This design was run with modified .lib files in place of the original ASAP7 PDK's. Gate delays, capacitances and power were changed (see the excerpt below), so these are not the results of the original ASAP7. The PDK's .lef, .gds and wire RC files are unchanged.

--- config.mk ---
export PLATFORM = asap7
export DESIGN_NAME = pwm_bank_flat
export DESIGN_NICKNAME = d
export VERILOG_FILES = /design/src/rtl/pwm_bank_pkg.sv /design/src/rtl/pwm_bank_if.sv /design/src/rtl/pwm_cmp.sv /design/src/rtl/pwm_bank.sv /design/src/flat_wrapper.sv
export SDC_FILE = /design/constraint.sdc
export NUM_CORES = 1
export LEC_CHECK = 0
export CAP_MARGIN = 20
export CELL_PAD_IN_SITES_DETAIL_PLACEMENT = 1
export CELL_PAD_IN_SITES_GLOBAL_PLACEMENT = 1
export CORE_MARGIN = 1
export CORE_UTILIZATION = 48
export CORNER = TC
export CTS_BUF_LIST = BUFx4_ASAP7_75t_R
export CTS_CLUSTER_DIAMETER = 8
export DETAILED_ROUTE_END_ITERATION = 16
export DONT_BUFFER_PORTS = 1
export PLACE_DENSITY_LB_ADDON = 0.1
export SYNTH_ARGS = -nofsm -noshare
export SYNTH_HDL_FRONTEND = slang
export SYNTH_SLANG_ARGS = --single-unit
export TC_NLDM_LIB_FILES = /design/modified/asap7sc7p5t_AO_RVT_TT_nldm_211120.lib /design/modified/asap7sc7p5t_INVBUF_RVT_TT_nldm_220122.lib /design/modified/asap7sc7p5t_OA_RVT_TT_nldm_211120.lib /design/modified/asap7sc7p5t_SIMPLE_RVT_TT_nldm_211120.lib /design/modified/asap7sc7p5t_SEQ_RVT_TT_nldm_220123.lib
--- constraint.sdc ---
# times in ps, capacitances in fF
create_clock -name clk -period 470 [get_ports clk]
set_clock_uncertainty 20 [all_clocks]
set_input_delay 94 -clock clk [delete_from_list [all_inputs] [get_ports clk]]
set_output_delay 94 -clock clk [all_outputs]
set_load 3 [all_outputs]
--- src/rtl/pwm_bank_pkg.sv ---
// Shared constants and types for the PWM bank: register map, ctrl bit positions, bus widths.
package pwm_bank_pkg;

  localparam int unsigned ADDR_W = 4;
  localparam int unsigned DATA_W = 16;

  localparam logic [ADDR_W-1:0] ADDR_PERIOD = 4'd8;
  localparam logic [ADDR_W-1:0] ADDR_PRESC  = 4'd9;
  localparam logic [ADDR_W-1:0] ADDR_EN     = 4'd10;
  localparam logic [ADDR_W-1:0] ADDR_CTRL   = 4'd11;

  localparam int unsigned CTRL_RUN = 0;
  localparam int unsigned CTRL_INV = 1;

  typedef struct packed {
    logic invert;
    logic run;
  } ctrl_t;

endpackage

--- src/rtl/pwm_bank_if.sv ---
// Register access bus of the PWM bank: write strobe/address/data and registered readback.
interface pwm_bank_if;
  import pwm_bank_pkg::*;

  logic              wr_en;
  logic [ADDR_W-1:0] addr;
  logic [DATA_W-1:0] wr_data;
  logic [DATA_W-1:0] rd_data;

  modport master (output wr_en, output addr, output wr_data, input  rd_data);
  modport slave  (input  wr_en, input  addr, input  wr_data, output rd_data);

endinterface

--- src/rtl/pwm_cmp.sv ---
// One PWM channel: duty shadow/active pair, compare against the shared counter, output flop.
module pwm_cmp #(
  parameter int unsigned CNT_W = 16
) (
  input  logic             clk,
  input  logic             rst_n,
  input  logic             wr_en,
  input  logic [CNT_W-1:0] wr_data,
  input  logic             load,
  input  logic [CNT_W-1:0] count,
  input  logic             gate,
  input  logic             invert,
  output logic [CNT_W-1:0] duty_shadow,
  output logic             pwm
);

  logic [CNT_W-1:0] duty_act;

  // Active copy samples the pre-write shadow, so a write coincident with load waits one period.
  always_ff @(posedge clk or negedge rst_n) begin
    if (!rst_n) begin
      duty_shadow <= '0;
      duty_act    <= '0;
      pwm         <= 1'b0;
    end else begin
      if (wr_en) duty_shadow <= wr_data;
      if (load)  duty_act    <= duty_shadow;
      pwm <= (gate & (duty_act > count)) ^ invert;
    end
  end

endmodule

--- src/rtl/pwm_bank.sv ---
// Multi-channel PWM generator: register decode, prescaler, shared period counter, per-channel compare.
module pwm_bank
  import pwm_bank_pkg::*;
#(
  parameter int unsigned NUM_CH = 8,
  parameter int unsigned CNT_W  = 16,
  parameter int unsigned PRE_W  = 8
) (
  input  logic              clk,
  input  logic              rst_n,
  pwm_bank_if.slave         bus,
  output logic [NUM_CH-1:0] pwm_out,
  output logic              cycle_start
);

  logic [CNT_W-1:0]  period_sh;
  logic [CNT_W-1:0]  period_act;
  logic [PRE_W-1:0]  presc_sh;
  logic [PRE_W-1:0]  presc_act;
  logic [NUM_CH-1:0] en;
  ctrl_t             ctrl;

  logic [PRE_W-1:0]  presc_cnt;
  logic [CNT_W-1:0]  count;
  logic [CNT_W-1:0]  duty_sh [NUM_CH];

  logic              tick_c;
  logic              wrap_c;
  logic              load_c;
  logic [NUM_CH-1:0] duty_we_c;
  logic              period_we_c;
  logic              presc_we_c;
  logic              en_we_c;
  logic              ctrl_we_c;
  logic [DATA_W-1:0] rd_c;

  // Write decode; unmapped addresses produce no strobe.
  always_comb begin
    duty_we_c   = '0;
    period_we_c = 1'b0;
    presc_we_c  = 1'b0;
    en_we_c     = 1'b0;
    ctrl_we_c   = 1'b0;
    for (int unsigned i = 0; i < NUM_CH; i++) begin
      duty_we_c[i] = bus.wr_en && (bus.addr == ADDR_W'(i));
    end
    if (bus.wr_en) begin
      case (bus.addr)
        ADDR_PERIOD: period_we_c = 1'b1;
        ADDR_PRESC:  presc_we_c  = 1'b1;
        ADDR_EN:     en_we_c     = 1'b1;
        ADDR_CTRL:   ctrl_we_c   = 1'b1;
        default:     ;
      endcase
    end
  end

  // Readback mux over the shadow copies, zero-extended.
  always_comb begin
    rd_c = '0;
    for (int unsigned i = 0; i < NUM_CH; i++) begin
      if (bus.addr == ADDR_W'(i)) rd_c = DATA_W'(duty_sh[i]);
    end
    case (bus.addr)
      ADDR_PERIOD: rd_c = DATA_W'(period_sh);
      ADDR_PRESC:  rd_c = DATA_W'(presc_sh);
      ADDR_EN:     rd_c = DATA_W'(en);
      ADDR_CTRL:   rd_c = DATA_W'({ctrl.invert, ctrl.run});
      default:     ;
    endcase
  end

  // While stopped the active set tracks the shadows, so a restart begins with current values.
  assign tick_c = ctrl.run && (presc_cnt == presc_act);
  assign wrap_c = tick_c && (count >= period_act);
  assign load_c = !ctrl.run || wrap_c;

  always_ff @(posedge clk or negedge rst_n) begin
    if (!rst_n) begin
      period_sh   <= '0;
      period_act  <= '0;
      presc_sh    <= '0;
      presc_act   <= '0;
      en          <= '0;
      ctrl        <= '0;
      rd_data_clr();
    end else begin
      if (period_we_c) period_sh <= CNT_W'(bus.wr_data);
      if (presc_we_c)  presc_sh  <= PRE_W'(bus.wr_data);
      if (en_we_c)     en        <= NUM_CH'(bus.wr_data);
      if (ctrl_we_c) begin
        ctrl.run    <= bus.wr_data[CTRL_RUN];
        ctrl.invert <= bus.wr_data[CTRL_INV];
      end
      if (load_c) begin
        period_act <= period_sh;
        presc_act  <= presc_sh;
      end
    end
  end

  // No-op reset hook; the readback flop is cleared in its own block below.
  function automatic void rd_data_clr();
  endfunction

  always_ff @(posedge clk or negedge rst_n) begin
    if (!rst_n) begin
      bus.rd_data <= '0;
    end else begin
      bus.rd_data <= rd_c;
    end
  end

  // Prescaler and period counter, both parked at zero while stopped.
  always_ff @(posedge clk or negedge rst_n) begin
    if (!rst_n) begin
      presc_cnt   <= '0;
      count       <= '0;
      cycle_start <= 1'b0;
    end else begin
      cycle_start <= wrap_c;
      if (!ctrl.run) begin
        presc_cnt <= '0;
        count     <= '0;
      end else if (tick_c) begin
        presc_cnt <= '0;
        count     <= wrap_c ? '0 : count + CNT_W'(1);
      end else begin
        presc_cnt <= presc_cnt + PRE_W'(1);
      end
    end
  end

  for (genvar g = 0; g < NUM_CH; g++) begin : g_ch
    pwm_cmp #(
      .CNT_W(CNT_W)
    ) u_cmp (
      .clk         (clk),
      .rst_n       (rst_n),
      .wr_en       (duty_we_c[g]),
      .wr_data     (CNT_W'(bus.wr_data)),
      .load        (load_c),
      .count       (count),
      .gate        (ctrl.run & en[g]),
      .invert      (ctrl.invert),
      .duty_shadow (duty_sh[g]),
      .pwm         (pwm_out[g])
    );
  end

endmodule

--- src/flat_wrapper.sv ---
// flat-port wrapper written by rule: the top's interface ports become plain ports
module pwm_bank_flat import pwm_bank_pkg::*;
#(
  parameter int unsigned NUM_CH = 8,
  parameter int unsigned CNT_W  = 16,
  parameter int unsigned PRE_W  = 8
)
  (clk, rst_n, pwm_out, cycle_start, bus_wr_en, bus_addr, bus_wr_data, bus_rd_data);
  pwm_bank_if bus_i ();
  input  logic clk;
  input  logic rst_n;
  output logic [NUM_CH-1:0] pwm_out;
  output logic cycle_start;
  input wire logic [$bits(bus_i.wr_en)-1:0] bus_wr_en;
  input wire logic [$bits(bus_i.addr)-1:0] bus_addr;
  input wire logic [$bits(bus_i.wr_data)-1:0] bus_wr_data;
  output wire logic [$bits(bus_i.rd_data)-1:0] bus_rd_data;
  assign bus_i.wr_en = bus_wr_en;
  assign bus_i.addr = bus_addr;
  assign bus_i.wr_data = bus_wr_data;
  assign bus_rd_data = bus_i.rd_data;
  pwm_bank #(.NUM_CH(NUM_CH), .CNT_W(CNT_W), .PRE_W(PRE_W)) u_core (.clk(clk), .rst_n(rst_n), .bus(bus_i), .pwm_out(pwm_out), .cycle_start(cycle_start));
endmodule
--- asap7_excerpts/config.mk ---
# Excerpt of asap7/config.mk
# A value set with ?= is a default, which the design's own settings replace.
export DONT_USE_CELLS          = *x1p*_ASAP7* *xp*_ASAP7*
export DONT_USE_CELLS          += SDF* ICG*
export IO_PLACER_H             ?= M4
export IO_PLACER_V             ?= M5
export PLACE_DENSITY ?= 0.60
export MIN_ROUTING_LAYER       ?= M2
export MIN_CLK_ROUTING_LAYER   ?= M4
export MAX_ROUTING_LAYER       ?= M7
--- asap7_excerpts/tech.lef ---
# Excerpt of asap7/lef/asap7_tech_1x_201209.lef
LAYER M2
  TYPE ROUTING ;
  DIRECTION HORIZONTAL ;
  WIDTH 0.018 ;
  PITCH 0.045 0.036 ;
END M2
LAYER M3
  TYPE ROUTING ;
  DIRECTION VERTICAL ;
  PITCH 0.036 ;
  WIDTH 0.018 ;
END M3
LAYER M4
  TYPE ROUTING ;
  DIRECTION HORIZONTAL ;
  PITCH 0.048 ;
  WIDTH 0.024 ;
END M4
LAYER M5
  TYPE ROUTING ;
  DIRECTION VERTICAL ;
  PITCH 0.048 ;
  WIDTH 0.024 ;
END M5
LAYER M6
  TYPE ROUTING ;
  DIRECTION HORIZONTAL ;
  PITCH 0.064 ;
  WIDTH 0.032 ;
END M6
LAYER M7
  TYPE ROUTING ;
  DIRECTION VERTICAL ;
  PITCH 0.064 ;
  WIDTH 0.032 ;
  TYPE ROUTING ;
  DIRECTION VERTICAL ;
END M7
# Excerpt of asap7/lef/asap7sc7p5t_28_R_1x_220121a.lef
SITE asap7sc7p5t
  CLASS CORE ;
  SIZE 0.054 BY 0.270 ;
END asap7sc7p5t
--- asap7_excerpts/setRC.tcl ---
# Excerpt of asap7/setRC.tcl
# kohm/um and fF/um, for estimates until the routed wires are extracted.
set_layer_rc -layer M2 -resistance 4.62311E-02 -capacitance 1.84542E-01
set_layer_rc -layer M3 -resistance 3.63251E-02 -capacitance 1.53955E-01
set_layer_rc -layer M4 -resistance 2.03083E-02 -capacitance 1.89434E-01
set_layer_rc -layer M5 -resistance 1.93005E-02 -capacitance 1.71593E-01
set_layer_rc -layer M6 -resistance 1.18619E-02 -capacitance 1.76146E-01
set_layer_rc -layer M7 -resistance 1.25311E-02 -capacitance 1.47030E-01
set_wire_rc -signal -resistance 3.23151E-02 -capacitance 1.73323E-01
set_wire_rc -clock -resistance 5.13971E-02 -capacitance 1.44549E-01
--- asap7_excerpts/modified/cells.lib ---
/* modified .lib: these are not the original PDK's values */
/* An excerpt, not the whole library; the values are the modified ones that the flow read. It holds,
   for a selection of cell families, the type with the most total area after synthesis (run 1). Some
   cells of the worst setup path after layout (run 1) are included. Delay tables are given for some
   arcs of that path, cut to the rows and columns near its slews and loads. Where several tables fit
   an arc's edges, the slowest sets its delay; tables that set no delay on this path are left out.
   Further tables are examples, with their first few index points only. All files have the units and
   conditions of the first. Everything else is left out. */
/* /design/modified/asap7sc7p5t_AO_RVT_TT_nldm_211120.lib (modified) */
library (asap7sc7p5t_AO_RVT_TT_nldm_211120) {
  delay_model : table_lookup;
  capacitive_load_unit (1,ff);
  leakage_power_unit : "1pW";
  time_unit : "1ps";
  voltage_unit : "1V";
  nom_voltage : 0.7;
  lu_table_template (delay_template_7x7_x1) {
    variable_1 : input_net_transition;
    variable_2 : total_output_net_capacitance;
  }
  power_lut_template (power_template_7x7_x1) {
    variable_1 : input_transition_time;
    variable_2 : total_output_net_capacitance;
  }
  cell (AO21x1_ASAP7_75t_R) {
    area : 0.08748;
    pin (Y) {
      direction : output;
      function : "(A1 * A2) + (B)";
      timing () {
        related_pin : "B";
        timing_sense : positive_unate;
        timing_type : combinational;
        when : "(!A1 * A2)";
        cell_fall (delay_template_7x7_x1) {
          index_1 ("5, 10, 20, 40");
          index_2 ("0.72, 1.44, 2.88");
          values ( \
            "33.0879, 37.9393, 46.3134", \
            "35.0729, 39.9247, 48.2937", \
            "39.1417, 43.9613, 52.3441", \
            "46.0173, 50.9994, 59.5185" \
          );
        }
      }
    }
    pin (A1) {
      direction : input;
      capacitance : 0.411459;
    }
    pin (A2) {
      direction : input;
      capacitance : 0.421815;
    }
    pin (B) {
      direction : input;
      capacitance : 0.422345;
    }
  }
  cell (AOI21x1_ASAP7_75t_R) {
    area : 0.11664;
    leakage_power () {
      value : 173.934;
    }
    pin (Y) {
      direction : output;
      function : "(!A1 * !B) + (!A2 * !B)";
      timing () {
        related_pin : "B";
        timing_sense : negative_unate;
        timing_type : combinational;
        when : "(A1 * !A2)";
        cell_rise (delay_template_7x7_x1) {
          index_1 ("5, 10");
          index_2 ("0.36, 0.72");
          values ( \
            "13.9952, 16.339", \
            "16.3845, 18.689" \
          );
        }
      }
      internal_power () {
        related_pin : "B";
        when : "(!A1 * !A2)";
        rise_power (power_template_7x7_x1) {
          index_1 ("5, 10");
          index_2 ("0.36, 0.72, 1.44");
          values ( \
            "0.350047, 0.355494, 0.36214", \
            "0.342119, 0.348893, 0.355022" \
          );
        }
      }
    }
    pin (A1) {
      direction : input;
      capacitance : 0.823265;
    }
    pin (A2) {
      direction : input;
      capacitance : 0.712834;
    }
    pin (B) {
      direction : input;
      capacitance : 0.839434;
    }
  }
}
/* /design/modified/asap7sc7p5t_INVBUF_RVT_TT_nldm_220122.lib (modified) */
library (asap7sc7p5t_INVBUF_RVT_TT_nldm_211120) {
  lu_table_template (delay_template_7x7_x1) {
    variable_1 : input_net_transition;
    variable_2 : total_output_net_capacitance;
  }
  power_lut_template (power_template_7x7_x1) {
    variable_1 : input_transition_time;
    variable_2 : total_output_net_capacitance;
  }
  cell (BUFx12f_ASAP7_75t_R) {
    area : 0.26244;
    pin (Y) {
      direction : output;
      function : "A";
      timing () {
        related_pin : "A";
        timing_sense : positive_unate;
        timing_type : combinational;
        cell_fall (delay_template_7x7_x1) {
          index_1 ("20, 40");
          index_2 ("5.76, 11.52, 23.04");
          values ( \
            "26.5957, 29.4963, 34.3297", \
            "33.9342, 36.9306, 41.8976" \
          );
        }
      }
    }
    pin (A) {
      direction : input;
      capacitance : 1.66344;
    }
  }
  cell (BUFx2_ASAP7_75t_R) {
    area : 0.0729;
    leakage_power () {
      value : 259.209;
    }
    pin (Y) {
      direction : output;
      function : "A";
      internal_power () {
        related_pin : "A";
        rise_power (power_template_7x7_x1) {
          index_1 ("5, 10, 20");
          index_2 ("1.44, 2.88");
          values ( \
            "0.238096, 0.249482", \
            "0.233103, 0.243544", \
            "0.222709, 0.229374" \
          );
        }
      }
    }
    pin (A) {
      direction : input;
      capacitance : 0.379338;
    }
  }
  cell (INVx1_ASAP7_75t_R) {
    area : 0.04374;
    leakage_power () {
      value : 112.038;
    }
    pin (Y) {
      direction : output;
      function : "!A";
      timing () {
        related_pin : "A";
        timing_sense : negative_unate;
        timing_type : combinational;
        cell_rise (delay_template_7x7_x1) {
          index_1 ("5, 10, 20");
          index_2 ("0.72, 1.44");
          values ( \
            "6.90715, 9.84125", \
            "8.69936, 11.6159", \
            "11.5932, 15.2686" \
          );
        }
      }
    }
    pin (A) {
      direction : input;
      capacitance : 0.43395;
    }
  }
}
/* /design/modified/asap7sc7p5t_OA_RVT_TT_nldm_211120.lib (modified) */
library (asap7sc7p5t_OA_RVT_TT_nldm_211120) {
  lu_table_template (delay_template_7x7_x1) {
    variable_1 : input_net_transition;
    variable_2 : total_output_net_capacitance;
  }
  cell (OA22x2_ASAP7_75t_R) {
    area : 0.1458;
    leakage_power () {
      value : 246.175;
    }
    pin (Y) {
      direction : output;
      function : "(A1 * B1) + (A1 * B2) + (A2 * B1) + (A2 * B2)";
      timing () {
        related_pin : "A1";
        timing_sense : positive_unate;
        timing_type : combinational;
        cell_rise (delay_template_7x7_x1) {
          index_1 ("5, 10, 20");
          index_2 ("1.44, 2.88");
          values ( \
            "33.5545, 39.1905", \
            "35.8331, 41.4509", \
            "40.973, 46.5763" \
          );
        }
      }
    }
    pin (A1) {
      direction : input;
      capacitance : 0.410426;
    }
    pin (A2) {
      direction : input;
      capacitance : 0.439397;
    }
    pin (B1) {
      direction : input;
      capacitance : 0.375114;
    }
    pin (B2) {
      direction : input;
      capacitance : 0.415994;
    }
  }
}
/* /design/modified/asap7sc7p5t_SIMPLE_RVT_TT_nldm_211120.lib (modified) */
library (asap7sc7p5t_SIMPLE_RVT_TT_nldm_211120) {
  lu_table_template (delay_template_7x7_x1) {
    variable_1 : input_net_transition;
    variable_2 : total_output_net_capacitance;
  }
  cell (AND2x2_ASAP7_75t_R) {
    area : 0.08748;
    leakage_power () {
      value : 199.215;
    }
    pin (Y) {
      direction : output;
      function : "(A * B)";
      timing () {
        related_pin : "B";
        timing_sense : positive_unate;
        timing_type : combinational;
        cell_fall (delay_template_7x7_x1) {
          index_1 ("20, 40, 80");
          index_2 ("1.44, 2.88");
          values ( \
            "20.9603, 23.619", \
            "26.516, 29.2669", \
            "34.3412, 37.2718" \
          );
        }
      }
    }
    pin (A) {
      direction : input;
      capacitance : 0.401161;
    }
    pin (B) {
      direction : input;
      capacitance : 0.436847;
    }
  }
  cell (MAJx2_ASAP7_75t_R) {
    area : 0.13122;
    leakage_power () {
      value : 338.223;
    }
    pin (Y) {
      direction : output;
      function : "(A * B) + (A * C) + (B * C)";
      timing () {
        related_pin : "A";
        timing_sense : positive_unate;
        timing_type : combinational;
        cell_rise (delay_template_7x7_x1) {
          index_1 ("5, 10");
          index_2 ("1.44, 2.88, 5.76");
          values ( \
            "28.5665, 33.6356, 42.2424", \
            "30.5111, 35.57, 44.1765" \
          );
        }
      }
    }
    pin (A) {
      direction : input;
      capacitance : 0.418333;
    }
    pin (B) {
      direction : input;
      capacitance : 0.789397;
    }
    pin (C) {
      direction : input;
      capacitance : 0.671307;
    }
  }
  cell (NAND2x1_ASAP7_75t_R) {
    area : 0.08748;
    leakage_power () {
      value : 176.997;
    }
    pin (Y) {
      direction : output;
      function : "(!A) + (!B)";
      timing () {
        related_pin : "A";
        timing_sense : negative_unate;
        timing_type : combinational;
        cell_rise (delay_template_7x7_x1) {
          index_1 ("5, 10, 20");
          index_2 ("0.72, 1.44");
          values ( \
            "10.7922, 13.875", \
            "12.5762, 15.7602", \
            "16.3807, 19.5047" \
          );
        }
      }
    }
    pin (A) {
      direction : input;
      capacitance : 0.792146;
    }
    pin (B) {
      direction : input;
      capacitance : 0.792265;
    }
  }
  cell (NOR2x1_ASAP7_75t_R) {
    area : 0.08748;
    leakage_power () {
      value : 152.637;
    }
    pin (Y) {
      direction : output;
      function : "(!A * !B)";
      timing () {
        related_pin : "A";
        timing_sense : negative_unate;
        timing_type : combinational;
        cell_rise (delay_template_7x7_x1) {
          index_1 ("5, 10, 20");
          index_2 ("0.72, 1.44");
          values ( \
            "14.0542, 18.3027", \
            "16.3311, 20.6131", \
            "19.9461, 24.711" \
          );
        }
      }
    }
    pin (A) {
      direction : input;
      capacitance : 1.02139;
    }
    pin (B) {
      direction : input;
      capacitance : 1.03752;
    }
  }
  cell (OR2x2_ASAP7_75t_R) {
    area : 0.08748;
    leakage_power () {
      value : 282.35;
    }
    pin (Y) {
      direction : output;
      function : "(A) + (B)";
    }
    pin (A) {
      direction : input;
      capacitance : 0.450978;
    }
    pin (B) {
      direction : input;
      capacitance : 0.46348;
    }
  }
  cell (OR5x1_ASAP7_75t_R) {
    area : 0.11664;
    pin (Y) {
      direction : output;
      function : "(A) + (B) + (C) + (D) + (E)";
      timing () {
        related_pin : "A";
        timing_sense : positive_unate;
        timing_type : combinational;
        cell_fall (delay_template_7x7_x1) {
          index_1 ("10, 20, 40");
          index_2 ("0.72, 1.44, 2.88, 5.76");
          values ( \
            "43.2345, 48.4517, 56.8118, 70.4642", \
            "45.6161, 50.8408, 59.1896, 72.84", \
            "51.8242, 56.8534, 65.1745, 79.021" \
          );
        }
      }
    }
    pin (A) {
      direction : input;
      capacitance : 0.459828;
    }
    pin (B) {
      direction : input;
      capacitance : 0.418004;
    }
    pin (C) {
      direction : input;
      capacitance : 0.416525;
    }
    pin (D) {
      direction : input;
      capacitance : 0.417086;
    }
    pin (E) {
      direction : input;
      capacitance : 0.45029;
    }
  }
  cell (TIEHIx1_ASAP7_75t_R) {
    area : 0.04374;
    leakage_power () {
      value : 1.34155;
    }
    pin (H) {
      direction : output;
      function : "1";
    }
  }
  cell (XNOR2x2_ASAP7_75t_R) {
    area : 0.16038;
    leakage_power () {
      value : 314.594;
    }
    pin (Y) {
      direction : output;
      function : "(A * B) + (!A * !B)";
    }
    pin (A) {
      direction : input;
      capacitance : 0.904569;
    }
    pin (B) {
      direction : input;
      capacitance : 0.874524;
    }
  }
  cell (XOR2x2_ASAP7_75t_R) {
    area : 0.16038;
    pin (Y) {
      direction : output;
      function : "(A * !B) + (!A * B)";
      timing () {
        related_pin : "A";
        timing_sense : positive_unate;
        timing_type : combinational;
        when : "!B";
        cell_fall (delay_template_7x7_x1) {
          index_1 ("5, 10, 20, 40");
          index_2 ("1.44, 2.88");
          values ( \
            "24.3436, 27.718", \
            "25.6344, 29.0046", \
            "28.6095, 31.9693", \
            "34.679, 38.0407" \
          );
        }
      }
    }
    pin (A) {
      direction : input;
      capacitance : 0.856378;
    }
    pin (B) {
      direction : input;
      capacitance : 0.903989;
    }
  }
}
/* /design/modified/asap7sc7p5t_SEQ_RVT_TT_nldm_220123.lib (modified) */
library (asap7sc7p5t_SEQ_RVT_TT_nldm_220123) {
  lu_table_template (delay_template_7x7) {
    variable_1 : input_net_transition;
    variable_2 : total_output_net_capacitance;
  }
  power_lut_template (passive_power_template_7x1) {
    variable_1 : input_transition_time;
  }
  cell (DFFASRHQNx1_ASAP7_75t_R) {
    area : 0.37908;
    leakage_power () {
      value : 525.17;
    }
    pin (QN) {
      direction : output;
      function : "IQN";
      timing () {
        related_pin : "CLK";
        timing_sense : non_unate;
        timing_type : rising_edge;
        cell_fall (delay_template_7x7) {
          index_1 ("10, 20");
          index_2 ("1.44, 2.88");
          values ( \
            "100.561, 115.828", \
            "106.204, 121.474" \
          );
        }
      }
    }
    pin (CLK) {
      direction : input;
      capacitance : 0.36569;
      internal_power () {
        when : "(!D * !RESETN * !SETN * !QN)";
        rise_power (passive_power_template_7x1) {
          index_1 ("5, 10");
          values ( \
            "0.272354, 0.26939" \
          );
        }
      }
    }
    pin (D) {
      direction : input;
      capacitance : 0.443726;
    }
    pin (RESETN) {
      direction : input;
      capacitance : 0.584434;
    }
    pin (SETN) {
      direction : input;
      capacitance : 0.852766;
    }
    ff (IQN,IQNN) {
      clear : "!SETN";
      clocked_on : "CLK";
      next_state : "!D";
      preset : "!RESETN";
    }
  }
}
Results with the modified .lib:
# --- After elaboration in Yosys (flattened, before gate mapping) ---
# Index checks and enable logic that the tools add are counted.
word_totals:
  reg_bits: 363
  in_bits: 23
  wordCells: 118
op_classes:
  add_sub_neg: 2
  magnitude_cmp: 9
  eq_ne: 13
  mux: 22
  bitwise_logic: 24
  n_reduce_logical: 13
ops:
  columns: ["op", "count"]
  rows:
  - ["16-bit 2-to-1 mux", 11]
  - ["16-bit greater-than comparator", 8]
  - ["16-bit case mux with 4 select lines", 1]
  - ["16-bit by 1-bit adder with 16-bit output, second input constant", 1]
  - ["1-bit AND", 16]
  - ["4-bit by 3-bit equality test with 1-bit output, second input constant", 4]
  - ["4-bit equality test, second input constant", 4]
  - ["16-bit >= comparator", 1]
  - ["8-bit 2-to-1 mux", 2]
  - ["1-bit logical AND", 10]
  - ["8-bit by 1-bit adder with 8-bit output, second input constant", 1]
  - ["4-bit by 2-bit equality test with 1-bit output, second input constant", 2]
  - ["8-bit equality test", 1]
  - ["1-bit 2-to-1 mux", 8]
  - ["1-bit bitwise XOR", 8]
  - ["4-bit by 1-bit equality test with 1-bit output, second input constant", 1]
  - ["4-bit zero test", 1]
  - ["2-bit != test, second input constant", 1]
  - ["1-bit zero test", 1]
  - ["1-bit logical OR", 1]

# --- Longest topological paths before layout ---
# Gate-level depths: netlist (run 1).
logic_depth:
  word_depth: 10
  ltp_mapped: 11

# --- Hierarchy ---
# Synthesis (run 1) repeated with hierarchy kept, for this count alone.
hier_totals:
  hier_cells: 2347
  hier_area_um2: 316.196
by_module_without_submodules:
  columns: ["module", "instances", "cells_each", "area_per_inst_um2", "seq_area_each_um2"]
  rows:
  - ["pwm_cmp", 8, 217, 28.664, 12.510]
  - ["pwm_bank", 1, 611, 86.882, 37.529]

# --- Worst setup path before layout (run 1) ---
# Ideal clock, no wire load.
synth_timing:
  path_kind: "register to register"
  startpoint: "register u_core.count[8]"
  endpoint: "register u_core.g_ch[2].u_cmp.duty_act[2]"
  arrival_ps: 454.0
  path_slack_ps: -47.5
  stages_incl_launch_ff: 11
  n_path_buf: 3
  synth_period_minus_slack_ps: 517.5
  cell_sequence: "DFFASRHQNx1 > INVx2 > AO22x1 > AO22x1 > AOI211x1 > AO32x1 > BUFx6f > BUFx12f > BUFx6f > AND2x4 > AOI21x1"
synth_via:
  elab_chain_cells: 3
synth_rtl:
  columns: ["item", "line_no", "rtl"]
  rows:
  - ["start: declaration", "pwm_bank.sv:24", "logic [CNT_W-1:0] count;"]
  - ["start signal: assignment", "pwm_bank.sv:127", "count <= wrap_c ? '0 : count + CNT_W'(1);"]
  - ["16-bit >= comparator", "pwm_bank.sv:75", "assign wrap_c = tick_c && (count >= period_act);"]
  - ["1-bit logical AND", "pwm_bank.sv:75", null]
  - ["1-bit logical OR", "pwm_bank.sv:76", "assign load_c = !ctrl.run || wrap_c;"]
  - ["end signal: assignment", "pwm_cmp.sv:27", "if (load) duty_act <= duty_shadow;"]
  - ["end: declaration", "pwm_cmp.sv:17", "logic [CNT_W-1:0] duty_act;"]
# Every way passes these cells.
# A chain may end at the register's enable or synchronous reset.

# --- Worst setup path after layout (run 1) ---
layout_timing:
  startpoint: "register u_core.count[12]"
  endpoint: "register u_core.g_ch[4].u_cmp.duty_act[10]"
layout_via:
  elab_chain_cells: 3
layout_rtl:
  columns: ["item", "line_no"]
  rows:
  - ["16-bit >= comparator", "pwm_bank.sv:75"]
  - ["1-bit logical AND", "pwm_bank.sv:75"]
  - ["1-bit logical OR", "pwm_bank.sv:76"]
  - ["end signal: assignment", "pwm_cmp.sv:27"]
  - ["end: declaration", "pwm_cmp.sv:17"]
# Every way passes these cells.

# --- Cells and area after synthesis (run 1), for the excerpt's cell types ---
synth_cells_by_type:
  columns: ["lib_cell", "count", "total_area_um2"]
  rows:
  - ["DFFASRHQNx1", 363, 137.606]
  - ["BUFx2", 287, 20.922]
  - ["AOI21x1", 163, 19.012]
  - ["AO21x1", 169, 14.784]
  - ["XNOR2x2", 90, 14.434]
  - ["NOR2x1", 164, 14.347]
  - ["AND2x2", 153, 13.384]
  - ["OA22x2", 42, 6.124]
  - ["NAND2x1", 64, 5.599]
  - ["INVx1", 109, 4.768]
  - ["MAJx2", 31, 4.068]
  - ["XOR2x2", 21, 3.368]
  - ["OR2x2", 29, 2.537]
  - ["BUFx12f", 1, 0.262]
  - ["OR5x1", 1, 0.117]
  - ["TIEHIx1", 1, 0.044]
  - ["types not in the excerpt (26)", 372, 46.612]
  - ["all cells", 2060, 307.988]

# --- Slew, load and delay along the final worst setup path (run 1) ---
# Loads are pin plus wire capacitance. Wire resistance can move a delay away from a plain table lookup.
layout_path_start:
  path_kind: "register to register"
  launch_clock_arrival_ps: 125.5
layout_path_arcs:
  columns: ["lib_cell", "pins", "edges", "wire_delay_in_ps", "input_slew_ps", "load_cap_fF", "cell_delay_ps", "out_arrival_ps"]
  rows:
  - ["DFFASRHQNx1", "CLK->QN", "rise->fall", 0.0, 18.2, 2.47, 116.0, 241.5]
  - ["BUFx6f", "A->Y", "fall->fall", 0.1, 59.9, 1.58, 37.3, 278.9]
  - ["XOR2x2", "A->Y", "fall->fall", 0.1, 10.6, 0.79, 24.3, 303.3]
  - ["AO21x1", "B->Y", "fall->fall", 0.1, 10.1, 1.82, 42.0, 345.4]
  - ["OR5x1", "A->Y", "fall->fall", 0.4, 29.6, 1.55, 54.3, 400.1]
  - ["AO21x1", "B->Y", "fall->fall", 0.2, 25.9, 1.26, 44.8, 445.1]
  - ["AO32x2", "A1->Y", "fall->fall", 0.1, 21.7, 3.04, 67.5, 512.7]
  - ["BUFx12f", "A->Y", "fall->fall", 0.2, 32.8, 15.87, 34.8, 547.7]
  - ["BUFx12f", "A->Y", "fall->fall", 2.2, 21.8, 15.88, 28.7, 578.6]
  - ["AND2x2", "B->Y", "fall->fall", 7.3, 30.8, 1.01, 23.1, 609.0]
  - ["AOI21x1", "B->Y", "fall->rise", 0.1, 9.5, 0.63, 17.9, 627.0]
layout_capture:
  arrival_ps: 627.1
  t_required_ps: 537.8
  path_slack_ps: -89.2

Results with the modified .lib:
==> flow_metrics.env, run 1 <==
export IMPL_filler_cell_count=4159
export IMPL_syn_inst=2060
export IMPL_grt_max_degree=313
export IMPL_drt_wl_total_um=8590
export IMPL_gp_congestion=0.595
export IMPL_drcViolationCount=0
export IMPL_slew_headroom=0.267
export IMPL_synthTopCellsByArea="DFFASRHQNx1 45%, BUFx2 6.8%, AOI21x1 6.2%, AO21x1 4.8%, XNOR2x2 4.7%"
export IMPL_synthAdderAreaFrac=0.0132
export IMPL_hpwl_um=6030
export IMPL_setup_ws_ps=-89.2
export IMPL_start_util=0.485
export IMPL_crit_type="register to register"
export IMPL_insertion_delay_ps=128
export IMPL_synth_compound_area_frac=0.219
export IMPL_synth_cell_types=42
export IMPL_synth_flop_cell="DFFASRHQNx1"
export IMPL_via_count=21500
export IMPL_first_pass_iters=4
export IMPL_yosys_area_top_type_share=0.447
export IMPL_cap_violations=0
export IMPL_dieArea_um2=747
export IMPL_cts_buffers=80
export IMPL_grt_setup_unrepaired="yes"
export IMPL_cp_max_fo=20
export IMPL_grt_pass1_vias=19100
export IMPL_die_x_um=27.3
export IMPL_ys_ff_latch=363
export IMPL_drt_wirelength_per_cell_um=3.17
export IMPL_finalHoldViolCount=0
export IMPL_io_buffers=0
export IMPL_fin_crit_sh=1.19
export IMPL_synth_simple_gate_area_frac=0.168
export IMPL_yosysWarnings=1
export IMPL_drtIter0Drc=602
export IMPL_min_period_ps=559
export IMPL_preCtsSetupSlack_ps=-101
export IMPL_postLayoutCoreUtil=0.556
export IMPL_cp_arrival_ps=627
export IMPL_grt_pass1_wl_um=12300
export IMPL_fp_row_count=93
export IMPL_hp_class="primary input to register"
export IMPL_final_cell_area_um2=353
export IMPL_synth_comb_area_leader="compound AO/OA/AOI/OAI gates"
export IMPL_cp_required_ps=538
export IMPL_clockBufferDepth=3
export IMPL_synth_largest_area_cell="DFFASRHQNx1"
export IMPL_status="finished with violations"
export IMPL_detail_route_antenna_nets=0
export IMPL_layout_common_cells="363 x DFFASRHQNx1, 363 x TIEHIx1, 169 x AO21x1"
export IMPL_leakage_uw=0.453
export IMPL_syn_to_final_growth_pct=14.5
export IMPL_core_um2=635
export IMPL_post_dp_cell_area_um2=328
export IMPL_synth_area_per_cell_um2=0.150
export IMPL_power_density_nw_per_um2=12400
export IMPL_setup_violations=175
export IMPL_async_flop_share=1.00
export IMPL_post_synth_instance_area_um2=308
export IMPL_max_freq_ghz=1.79
export IMPL_layout_drive_gt1_share=0.350
export IMPL_grt_ovfl_total=0
export IMPL_ys_seq_area_frac=0.447
export IMPL_insertedDiodeCount=0
export IMPL_multiInputGateArea_um2=142
export IMPL_cts_tree="built"
export IMPL_numClockSinks=363
export IMPL_htree_levels=3
export IMPL_final_nets=2445
export IMPL_slew_violations=0
export IMPL_start_kind="register"
export IMPL_synthXorXnorAreaFrac=0.0578
export IMPL_clk_transition_reported_paths_ps=18
export IMPL_violations="negative setup slack"
export IMPL_ios=48
export IMPL_peakVddDrop_v=0.00296
export IMPL_vias_per_cell=7.94
export IMPL_endpoint_kind="register"
export IMPL_track_usage=0.138
export IMPL_regArea_um2=138
export IMPL_power_total_uw=4360
export IMPL_cts_root_buffer="BUFx4"
export IMPL_tightestPinTransition_ps=235
export IMPL_die_h_um=27.3
==> registers in the layout, indices dropped and copies added (netlist names) <==
name and cells:
u_core.presc_cnt 8, u_core.en 8, u_core.presc_act 8, u_core.ctrl 2
u_core.count 16, u_core.presc_sh 8, u_core.g_ch.u_cmp.duty_act 128, u_core.period_sh 16
u_core.g_ch.u_cmp.pwm 8, u_core.bus.rd_data 16, u_core.period_act 16, u_core.cycle_start 1
u_core.g_ch.u_cmp.duty_shadow 128
==> critical path: stages (launching register included) <==
cell	delay (ps)
DFFASRHQNx1	116
BUFx6f	37
XOR2x2	24
AO21x1	42
OR5x1	54
AO21x1	45
AO32x2	67
BUFx12f	35
BUFx12f	29
AND2x2	23
AOI21x1	18
==> where the power goes <==
| group | internal [µW] | leakage [µW] | switching (µW) |
|---|---|---|---|
| Sequential | 1340 | 0.120 | 353 |
| Clock | 622 | 0.0290 | 303 |
| Combinational | 1150 | 0.304 | 592 |
==> Yosys cell counts, types with 3 or more instances <==
cell type      n
BUFx3         14
OR4x1         19
NAND2x1       64
BUFx2        287
AO21x1       169
OA222x2       16
OAI21x1       11
OA21x2        38
XOR2x2        21
AO22x1        14
AOI22x1       15
INVx1        109
AND2x4        30
NOR2x1       164
XNOR2x2       90
OR2x2         29
OR3x1         24
AND4x1        31
AND2x2       153
OAI22x1       32
AND3x1        34
MAJx2         31
BUFx6f        12
OA22x2        42
AOI211x1       9
AOI21x1      163
OA211x2       24
AO221x1       16
DFFASRHQNx1  363
NOR3x1         3
OA31x2         6
AND5x1         5
AOI221x1      10
==> path summary, 6_finish.rpt <==
path | end | startpoint | slack (ps) | cells past startpoint
max | u_core.g_ch[4].u_cmp.duty_act[10] | u_core.count[12] | -89 | 10
min | u_core.g_ch[0].u_cmp.duty_shadow[10] | bus_wr_data[10] | 14 | 3
max reg2reg | u_core.g_ch[4].u_cmp.duty_act[10] | u_core.count[12] | -89 | 10
min reg2reg | u_core.g_ch[3].u_cmp.duty_act[3] | u_core.g_ch[3].u_cmp.duty_act[3] | 81 | 2
max in group asynchronous | u_core.g_ch[5].u_cmp.duty_shadow[14] | rst_n | 246 | 7
min in group asynchronous | u_core.g_ch[4].u_cmp.duty_shadow[5] | rst_n | 22 | 6
==> cell families (layout without fill, tap and decap cells) <==
group,after synthesis,after routing
compound gates,570,570
other cells,1,363
flops,363,363
simple gates,558,558
xor+xnor,111,111
fa+ha+maj,31,31
buf+inv,426,480
==> layer usage <==
layer	share of wire	GRT usage	wire [µm]	vias up
M3	0.49	0.278	4210	1396
M2	0.38	0.341	3290	12800
M4	0.11	0.0347	921	155
M6	0	0	0	0
M5	0.018	0.0243	156	0
M1	-	-	-	7196
M7	0	0	0	-
==> per-stage QoR <==
| stage | hold slack [ps] | setup TNS (ps) | std cells |
|---|---|---|---|
| global placement | 38.6 | -12976 | 2484 |
| detailed placement | 38.6 | -14609 | 2484 |
| CTS | 0.992 | -13454 | 2698 |
| global route | 1.81 | -15568 | 2709 |
| finish | 13.7 | -13895 | 2709 |
| floorplan | 38.4 | -5672 | 2422 |
==> cell type report <==
class                           count  share of cell area
Multi-Input combinational cell   1270               0.403
Sequential cell                   363               0.390
Timing Repair Buffer              233              0.0909
Tie cell                          363              0.0450
Clock buffer                      120              0.0347
Tap cell                          233              0.0193
Inverter                          111              0.0141
Clock inverter                     16             0.00265
==> timing repair <==
action,CTS,global route
endpoints found under the setup margin,176,176
hold buffers,58,4
pin swaps,21,19
cloned,9,2
endpoints found under the hold margin,525,37
setup buffers,11,4
Power figures use the tool's default switching activity.
==> run 2: changes to the inputs <==
RECOVER_POWER = 25   (was default)
clock period = 590 ps   (was 470 ps; I/O delays follow)
Results with the modified .lib:
==> run 2 against run 1 <==
The run ends with max-slew violations unresolved. Critical path depth fell by 1. First-iteration DRC count fell by 17%. Hold slack got worse by 0.75 ps. Global-route usage fell by 0.57 points. Cell count fell by 5.2%. Die area did not move. Utilization fell by 3.4 points. Flip-flop and latch count did not move. Non-clock buffer count fell by 139. Combinational power fell by 35%. Routed wire length fell by 4.4%. Sequential share of layout area rose by 2.5 points. Critical path type unchanged. Critical endpoint is now u_core.g_ch[4].u_cmp.duty_act[12].
==> flow_metrics.env, run 2 (synthesis gave the netlist of run 1 again) <==
export IMPL_status="finished with violations"
export IMPL_violations="max-slew violations"
export IMPL_drt_wl_total_um=8200
export IMPL_setup_ws_ps=15.6
export IMPL_crit_family="compound AO/OA/AOI/OAI gates"
export IMPL_gp_congestion=0.603
export IMPL_drtIter0Drc=498
export IMPL_drcViolationCount=0
export IMPL_clockBufferDepth=3
export IMPL_stdcell_count=2568
export IMPL_insertedDiodeCount=0
export IMPL_use_m4=0.0366
export IMPL_wl_m3_um=3980
export IMPL_detail_route_antenna_nets=0
export IMPL_filler_cell_count=4150
export IMPL_cap_violations=0
export IMPL_crit_top_cell="BUFx6f"
export IMPL_drt_wirelength_per_cell_um=3.19
export IMPL_grt_use_m3=0.263
export IMPL_tightestPinTransition_ps=518
export IMPL_ios=48
export IMPL_syn_to_final_growth_pct=7.56
export IMPL_dieArea_um2=747
export IMPL_htree_levels=3
export IMPL_preCtsSetupSlack_ps=21.5
export IMPL_gr_max_usage_layer="M2"
export IMPL_vias_per_cell=7.98
export IMPL_slew_headroom=-0.618
export IMPL_die_h_um=27.3
export IMPL_reg_top3="u_core.g_ch.u_cmp.duty_act (128), u_core.g_ch.u_cmp.duty_shadow (128)"
export IMPL_wl_m2_um=3190
export IMPL_final_nets=2306
export IMPL_grt_max_degree=98
export IMPL_cts_tree="built"
export IMPL_fp_row_count=93
export IMPL_grt_setup_unrepaired="no"
export IMPL_crit_type="register to register"
export IMPL_min_period_ps=574
export IMPL_max_freq_ghz=1.74
export IMPL_regArea_um2=138
export IMPL_insertion_delay_ps=128
export IMPL_dp_cells=2410
export IMPL_use_m2=0.327
export IMPL_track_usage=0.133
export IMPL_cp_required_ps=656
export IMPL_fin_setup_tns_ps=0
export IMPL_peakVddDrop_v=0.00222
export IMPL_io_buffers=0
export IMPL_leakage_uw=0.377
export IMPL_slew_violations=323
export IMPL_via_count=20500
export IMPL_fin_crit_sh=0.974
export IMPL_multiInputGateArea_um2=141
export IMPL_numClockSinks=363
export IMPL_power_density_nw_per_um2=9770
export IMPL_start_kind="register"
export IMPL_cp_arrival_ps=641
export IMPL_core_um2=635
export IMPL_first_pass_iters=4
export IMPL_die_x_um=27.3
export IMPL_cp_max_fo=53
export IMPL_path_cells="BUFx6f -> NOR2x1 -> AO21x1 -> AO22x1 -> AOI211x1 -> AO32x2 -> BUFx6f -> AND2x2 -> AOI21x1"
export IMPL_post_cts_setup_buffer_count=0
export IMPL_routed_wl_m4_um=878
export IMPL_clk_transition_reported_paths_ps=19
export IMPL_layout_common_cells="363 x DFFASRHQNx1, 363 x TIEHIx1, 169 x AO21x1"
export IMPL_start_util=0.485
export IMPL_hp_class="primary input to register"
export IMPL_worst_path_largest_cell_delay_ps=115
export IMPL_cts_root_buffer="BUFx4"
export IMPL_grt_pass1_vias=18200
export IMPL_endpoint_kind="register"
export IMPL_cts_buffers=80
export IMPL_hpwl_um=5860
export IMPL_setup_violations=0
export IMPL_postLayoutCoreUtil=0.522
export IMPL_grt_pass1_wl_um=11800
export IMPL_layout_drive_gt1_share=0.306
export IMPL_path_buf_inv=2
export IMPL_grt_ovfl_total=0
export IMPL_cp_slowest_cell="DFFASRHQNx1"
export IMPL_finalHoldViolCount=0
-- run 2: power breakdown --
| group | total [µW] | switching, µW | internal (µW) |
|---|---|---|---|
| registers | 1360 | 292 | 1070 |
| logic | 1130 | 419 | 713 |
| clock network | 744 | 241 | 503 |
| total | 3240 | 951 | 2290 |
-- run 2: timing repair --
action | in CTS | in global routing
endpoints found under the hold margin | 245 | 8
hold buffers | 20 | 4
setup endpoints to repair | 0 | 17
-- run 2: worst reg2reg max path: cells and delay by family (launching register included) --
family / cells / stage delay (ps)
compound gates: 5 / 222
flops: 1 / 115
simple gates: 2 / 91
buf+inv: 2 / 87
-- run 2: path summary, 6_finish.rpt --
path / startpoint / end / slack [ps] / depth (start not counted)
min: bus_wr_data[11] / u_core.g_ch[4].u_cmp.duty_shadow[11] / 13 / 2
max reg2reg: u_core.count[11] / u_core.g_ch[4].u_cmp.duty_act[12] / 16 / 9
min in group asynchronous: rst_n / u_core.g_ch[1].u_cmp.duty_shadow[7] / 62 / 4
min reg2reg: u_core.g_ch[0].u_cmp.duty_act[12] / u_core.g_ch[0].u_cmp.duty_act[12] / 79 / 2
max: u_core.count[11] / u_core.g_ch[4].u_cmp.duty_act[12] / 16 / 9
max in group asynchronous: rst_n / u_core.g_ch[5].u_cmp.duty_shadow[12] / 304 / 4
-- run 2: final cells by class --
class                      count  share of cell area
inverter                     111              0.0147
timing repair buffer          94              0.0352
tie                          363              0.0479
sequential                   363               0.415
clock buffer                 122              0.0376
tap                          233              0.0205
multi-input combinational   1270               0.426
clock inverter                12             0.00238
-- run 2: per-layer routing --
| metal | vias to the layer above | share of wire |
|---|---|---|
| M1 | 6916 | - |
| M2 | 12100 | 0.39 |
| M3 | 1283 | 0.49 |
| M4 | 162 | 0.11 |
| M5 | 2 | 0.019 |
| M6 | 0 | 0.00024 |
| M7 | - | 0 |
-- run 2: metrics by stage --
| step | hold WS, ps | cell area, µm² | total power (µW) |
|---|---|---|---|
| 6_report | 12.9 | 331 | 3240 |
| 5_1_grt | 0.648 | 331 | 3340 |
| 4_1_cts | 0.654 | 332 | 3230 |
| 3_5_place_dp | 80.5 | 317 | 2490 |
| 3_3_place_gp | 79.5 | 317 | 2470 |
| 2_1_floorplan | 62.4 | 324 | 2410 |
==> run 3: changes to the inputs <==
CORE_UTILIZATION = 30   (was 48)
Results with the modified .lib:
==> run 3 against run 2 <==
The run still ends with max-slew violations unresolved. Hold slack better by 5.3 ps. Cell count is 4.8% higher. Global-route usage decreased by 3.7 points. Die area is 55% higher. Register-to-register slack worse by 4 ps. Critical path depth is 1 higher. First-iteration DRC count decreased by 24%. Critical endpoint is now u_core.g_ch[3].u_cmp.duty_act[11]. Sequential share of layout area shrank 1.1 points. Combinational power up 4%. Largest power group unchanged. Worst setup slack worse by 3.5 ps.
==> flow_metrics.env, run 3 (synthesis gave the netlist of run 1 again) <==
export IMPL_max_freq_ghz=1.73
export IMPL_cp_max_fo=18
export IMPL_hpwl_um=6680
export IMPL_drt_wl_total_um=9360
export IMPL_vias_per_cell=7.71
export IMPL_violations="max-slew violations"
export IMPL_final_nets=2352
export IMPL_slew_violations=177
export IMPL_finalHoldViolCount=0
export IMPL_r2r_end="u_core.g_ch[3].u_cmp.duty_act[11]"
export IMPL_io_buffers=0
export IMPL_cp_depth=10
export IMPL_fin_crit_sh=0.979
export IMPL_grt_max_degree=186
export IMPL_cp_required_ps=663
export IMPL_drtIter0Drc=379
export IMPL_detail_route_antenna_nets=0
export IMPL_insertedDiodeCount=0
export IMPL_cts_tree="built"
export IMPL_crit_type="register to register"
export IMPL_grt_pass1_wl_um=13000
export IMPL_peakVddDrop_v=0.00221
export IMPL_crit_family="compound AO/OA/AOI/OAI gates"
export IMPL_cp_arrival_ps=651
export IMPL_ios=48
export IMPL_crit_top_cell="BUFx6f"
export IMPL_die_h_um=34.0
export IMPL_hp_class="primary input to register"
export IMPL_regArea_um2=138
export IMPL_rr_startpoint="u_core.count[10]"
export IMPL_start_util=0.302
export IMPL_cts_buffers=88
export IMPL_core_um2=1020
export IMPL_dieArea_um2=1160
export IMPL_die_x_um=34.0
export IMPL_cts_root_buffer="BUFx4"
export IMPL_track_usage=0.0958
export IMPL_setup_violations=0
export IMPL_first_pass_iters=4
export IMPL_critical_path_endpoint="u_core.g_ch[3].u_cmp.duty_act[11]"
export IMPL_insertion_delay_ps=135
export IMPL_ff2ff_path_depth=10
export IMPL_grt_pass1_vias=18400
export IMPL_syn_to_final_growth_pct=10.5
export IMPL_cts_resized=0
export IMPL_grt_setup_unrepaired="yes"
export IMPL_htree_levels=3
export IMPL_path_buf_inv=3
export IMPL_cap_violations=0
export IMPL_tightestPinTransition_ps=545
export IMPL_crit_path_start="u_core.count[10]"
export IMPL_gp_congestion=0.584
export IMPL_clk_transition_reported_paths_ps=19
export IMPL_slew_headroom=-0.704
export IMPL_whs_ps=18.3
export IMPL_filler_cell_count=5487
export IMPL_min_period_ps=578
export IMPL_grt_ovfl_total=0
export IMPL_leakage_uw=0.400
export IMPL_endpoint_kind="register"
export IMPL_multiInputGateArea_um2=141
export IMPL_power_density_nw_per_um2=9830
export IMPL_layout_drive_gt1_share=0.323
export IMPL_worst_path_largest_cell_delay_ps=110
export IMPL_via_count=20800
export IMPL_start_kind="register"
export IMPL_clockBufferDepth=3
export IMPL_cp_slowest_cell="DFFASRHQNx1"
export IMPL_drt_wirelength_per_cell_um=3.48
export IMPL_reg_top3="u_core.g_ch.u_cmp.duty_act (128), u_core.g_ch.u_cmp.duty_shadow (128)"
export IMPL_fp_row_count=118
export IMPL_fin_setup_tns_ps=0
export IMPL_numClockSinks=363
export IMPL_r2r_slack_ps=12
export IMPL_path_cells="BUFx6f -> XOR2x2 -> AO221x1 -> OR5x1 -> AO21x1 -> AO32x2 -> BUFx6f -> BUFx6f -> AND2x2 -> AOI21x1"
export IMPL_layout_common_cells="363 x DFFASRHQNx1, 363 x TIEHIx1, 169 x AO21x1"
export IMPL_drcViolationCount=0
export IMPL_status="finished with violations"
==> run 3: cell types whose count changed in the layout (fill, tap and decap cells not counted), sizes merged <==
cell and delta:
BUF +49, INV +10
==> run 3: worst min path at each step <==
stage	start	slack, ps	endpoint	cells past startpoint
2_1_floorplan	rst_n	62	u_core.bus.rd_data[0]	0
3_3_place_gp	rst_n	63	u_core.bus.rd_data[2]	0
3_5_place_dp	rst_n	63	u_core.bus.rd_data[2]	0
4_1_cts	bus_wr_data[4]	3	u_core.g_ch[4].u_cmp.duty_shadow[4]	2
5_1_grt	bus_wr_data[3]	0.3	u_core.g_ch[6].u_cmp.duty_shadow[3]	2
6_report	bus_wr_data[14]	18	u_core.g_ch[0].u_cmp.duty_shadow[14]	2
==> run 3: area by class of cell <==
cell class / count / area share
multi-input combinational: 1270 / 0.415
sequential: 363 / 0.405
timing repair buffer: 132 / 0.0497
tie: 363 / 0.0467
clock buffer: 133 / 0.0399
tap: 296 / 0.0254
inverter: 111 / 0.0144
clock inverter: 22 / 0.00437
==> run 3: per-layer routing <==
| metal | GRT usage | vias up | wire (µm) |
|---|---|---|---|
| M4 | 0.0277 | 179 | 607 |
| M5 | 0.0177 | 0 | 206 |
| M3 | 0.192 | 907 | 4560 |
| M2 | 0.231 | 12600 | 3980 |
| M1 | - | 7021 | - |
| M7 | 0 | - | 0 |
| M6 | 0 | 0 | 0 |
==> run 3: metrics by stage <==
step | cell area (µm²) | total power (µW) | util | cells | setup slack [ps]
after floorplan | 324 | 2410 | - | 2422 | 72.5
after global placement | 322 | 2520 | 0.316 | 2492 | 31.7
after detailed placement | 322 | 2530 | 0.316 | 2492 | 23.1
after CTS | 339 | 3360 | 0.333 | 2680 | 13.8
after global routing | 340 | 3470 | 0.334 | 2690 | -4.19
final | 340 | 3340 | 0.334 | 2690 | 12.1
==> run 3: timing repair <==
action	4_1_cts	5_1_grt
endpoints found under the setup margin	0	91
setup buffers	0	3
hold buffers	33	5
hold endpoints to repair	340	14
==> run 3: where the power goes <==
part           total (µW)  switching [µW]  leakage [µW]  internal, µW
Sequential           1360             290         0.120          1070
Clock                 816             262        0.0334           554
Combinational        1170             425         0.247           742
Total                3340             977         0.400          2370
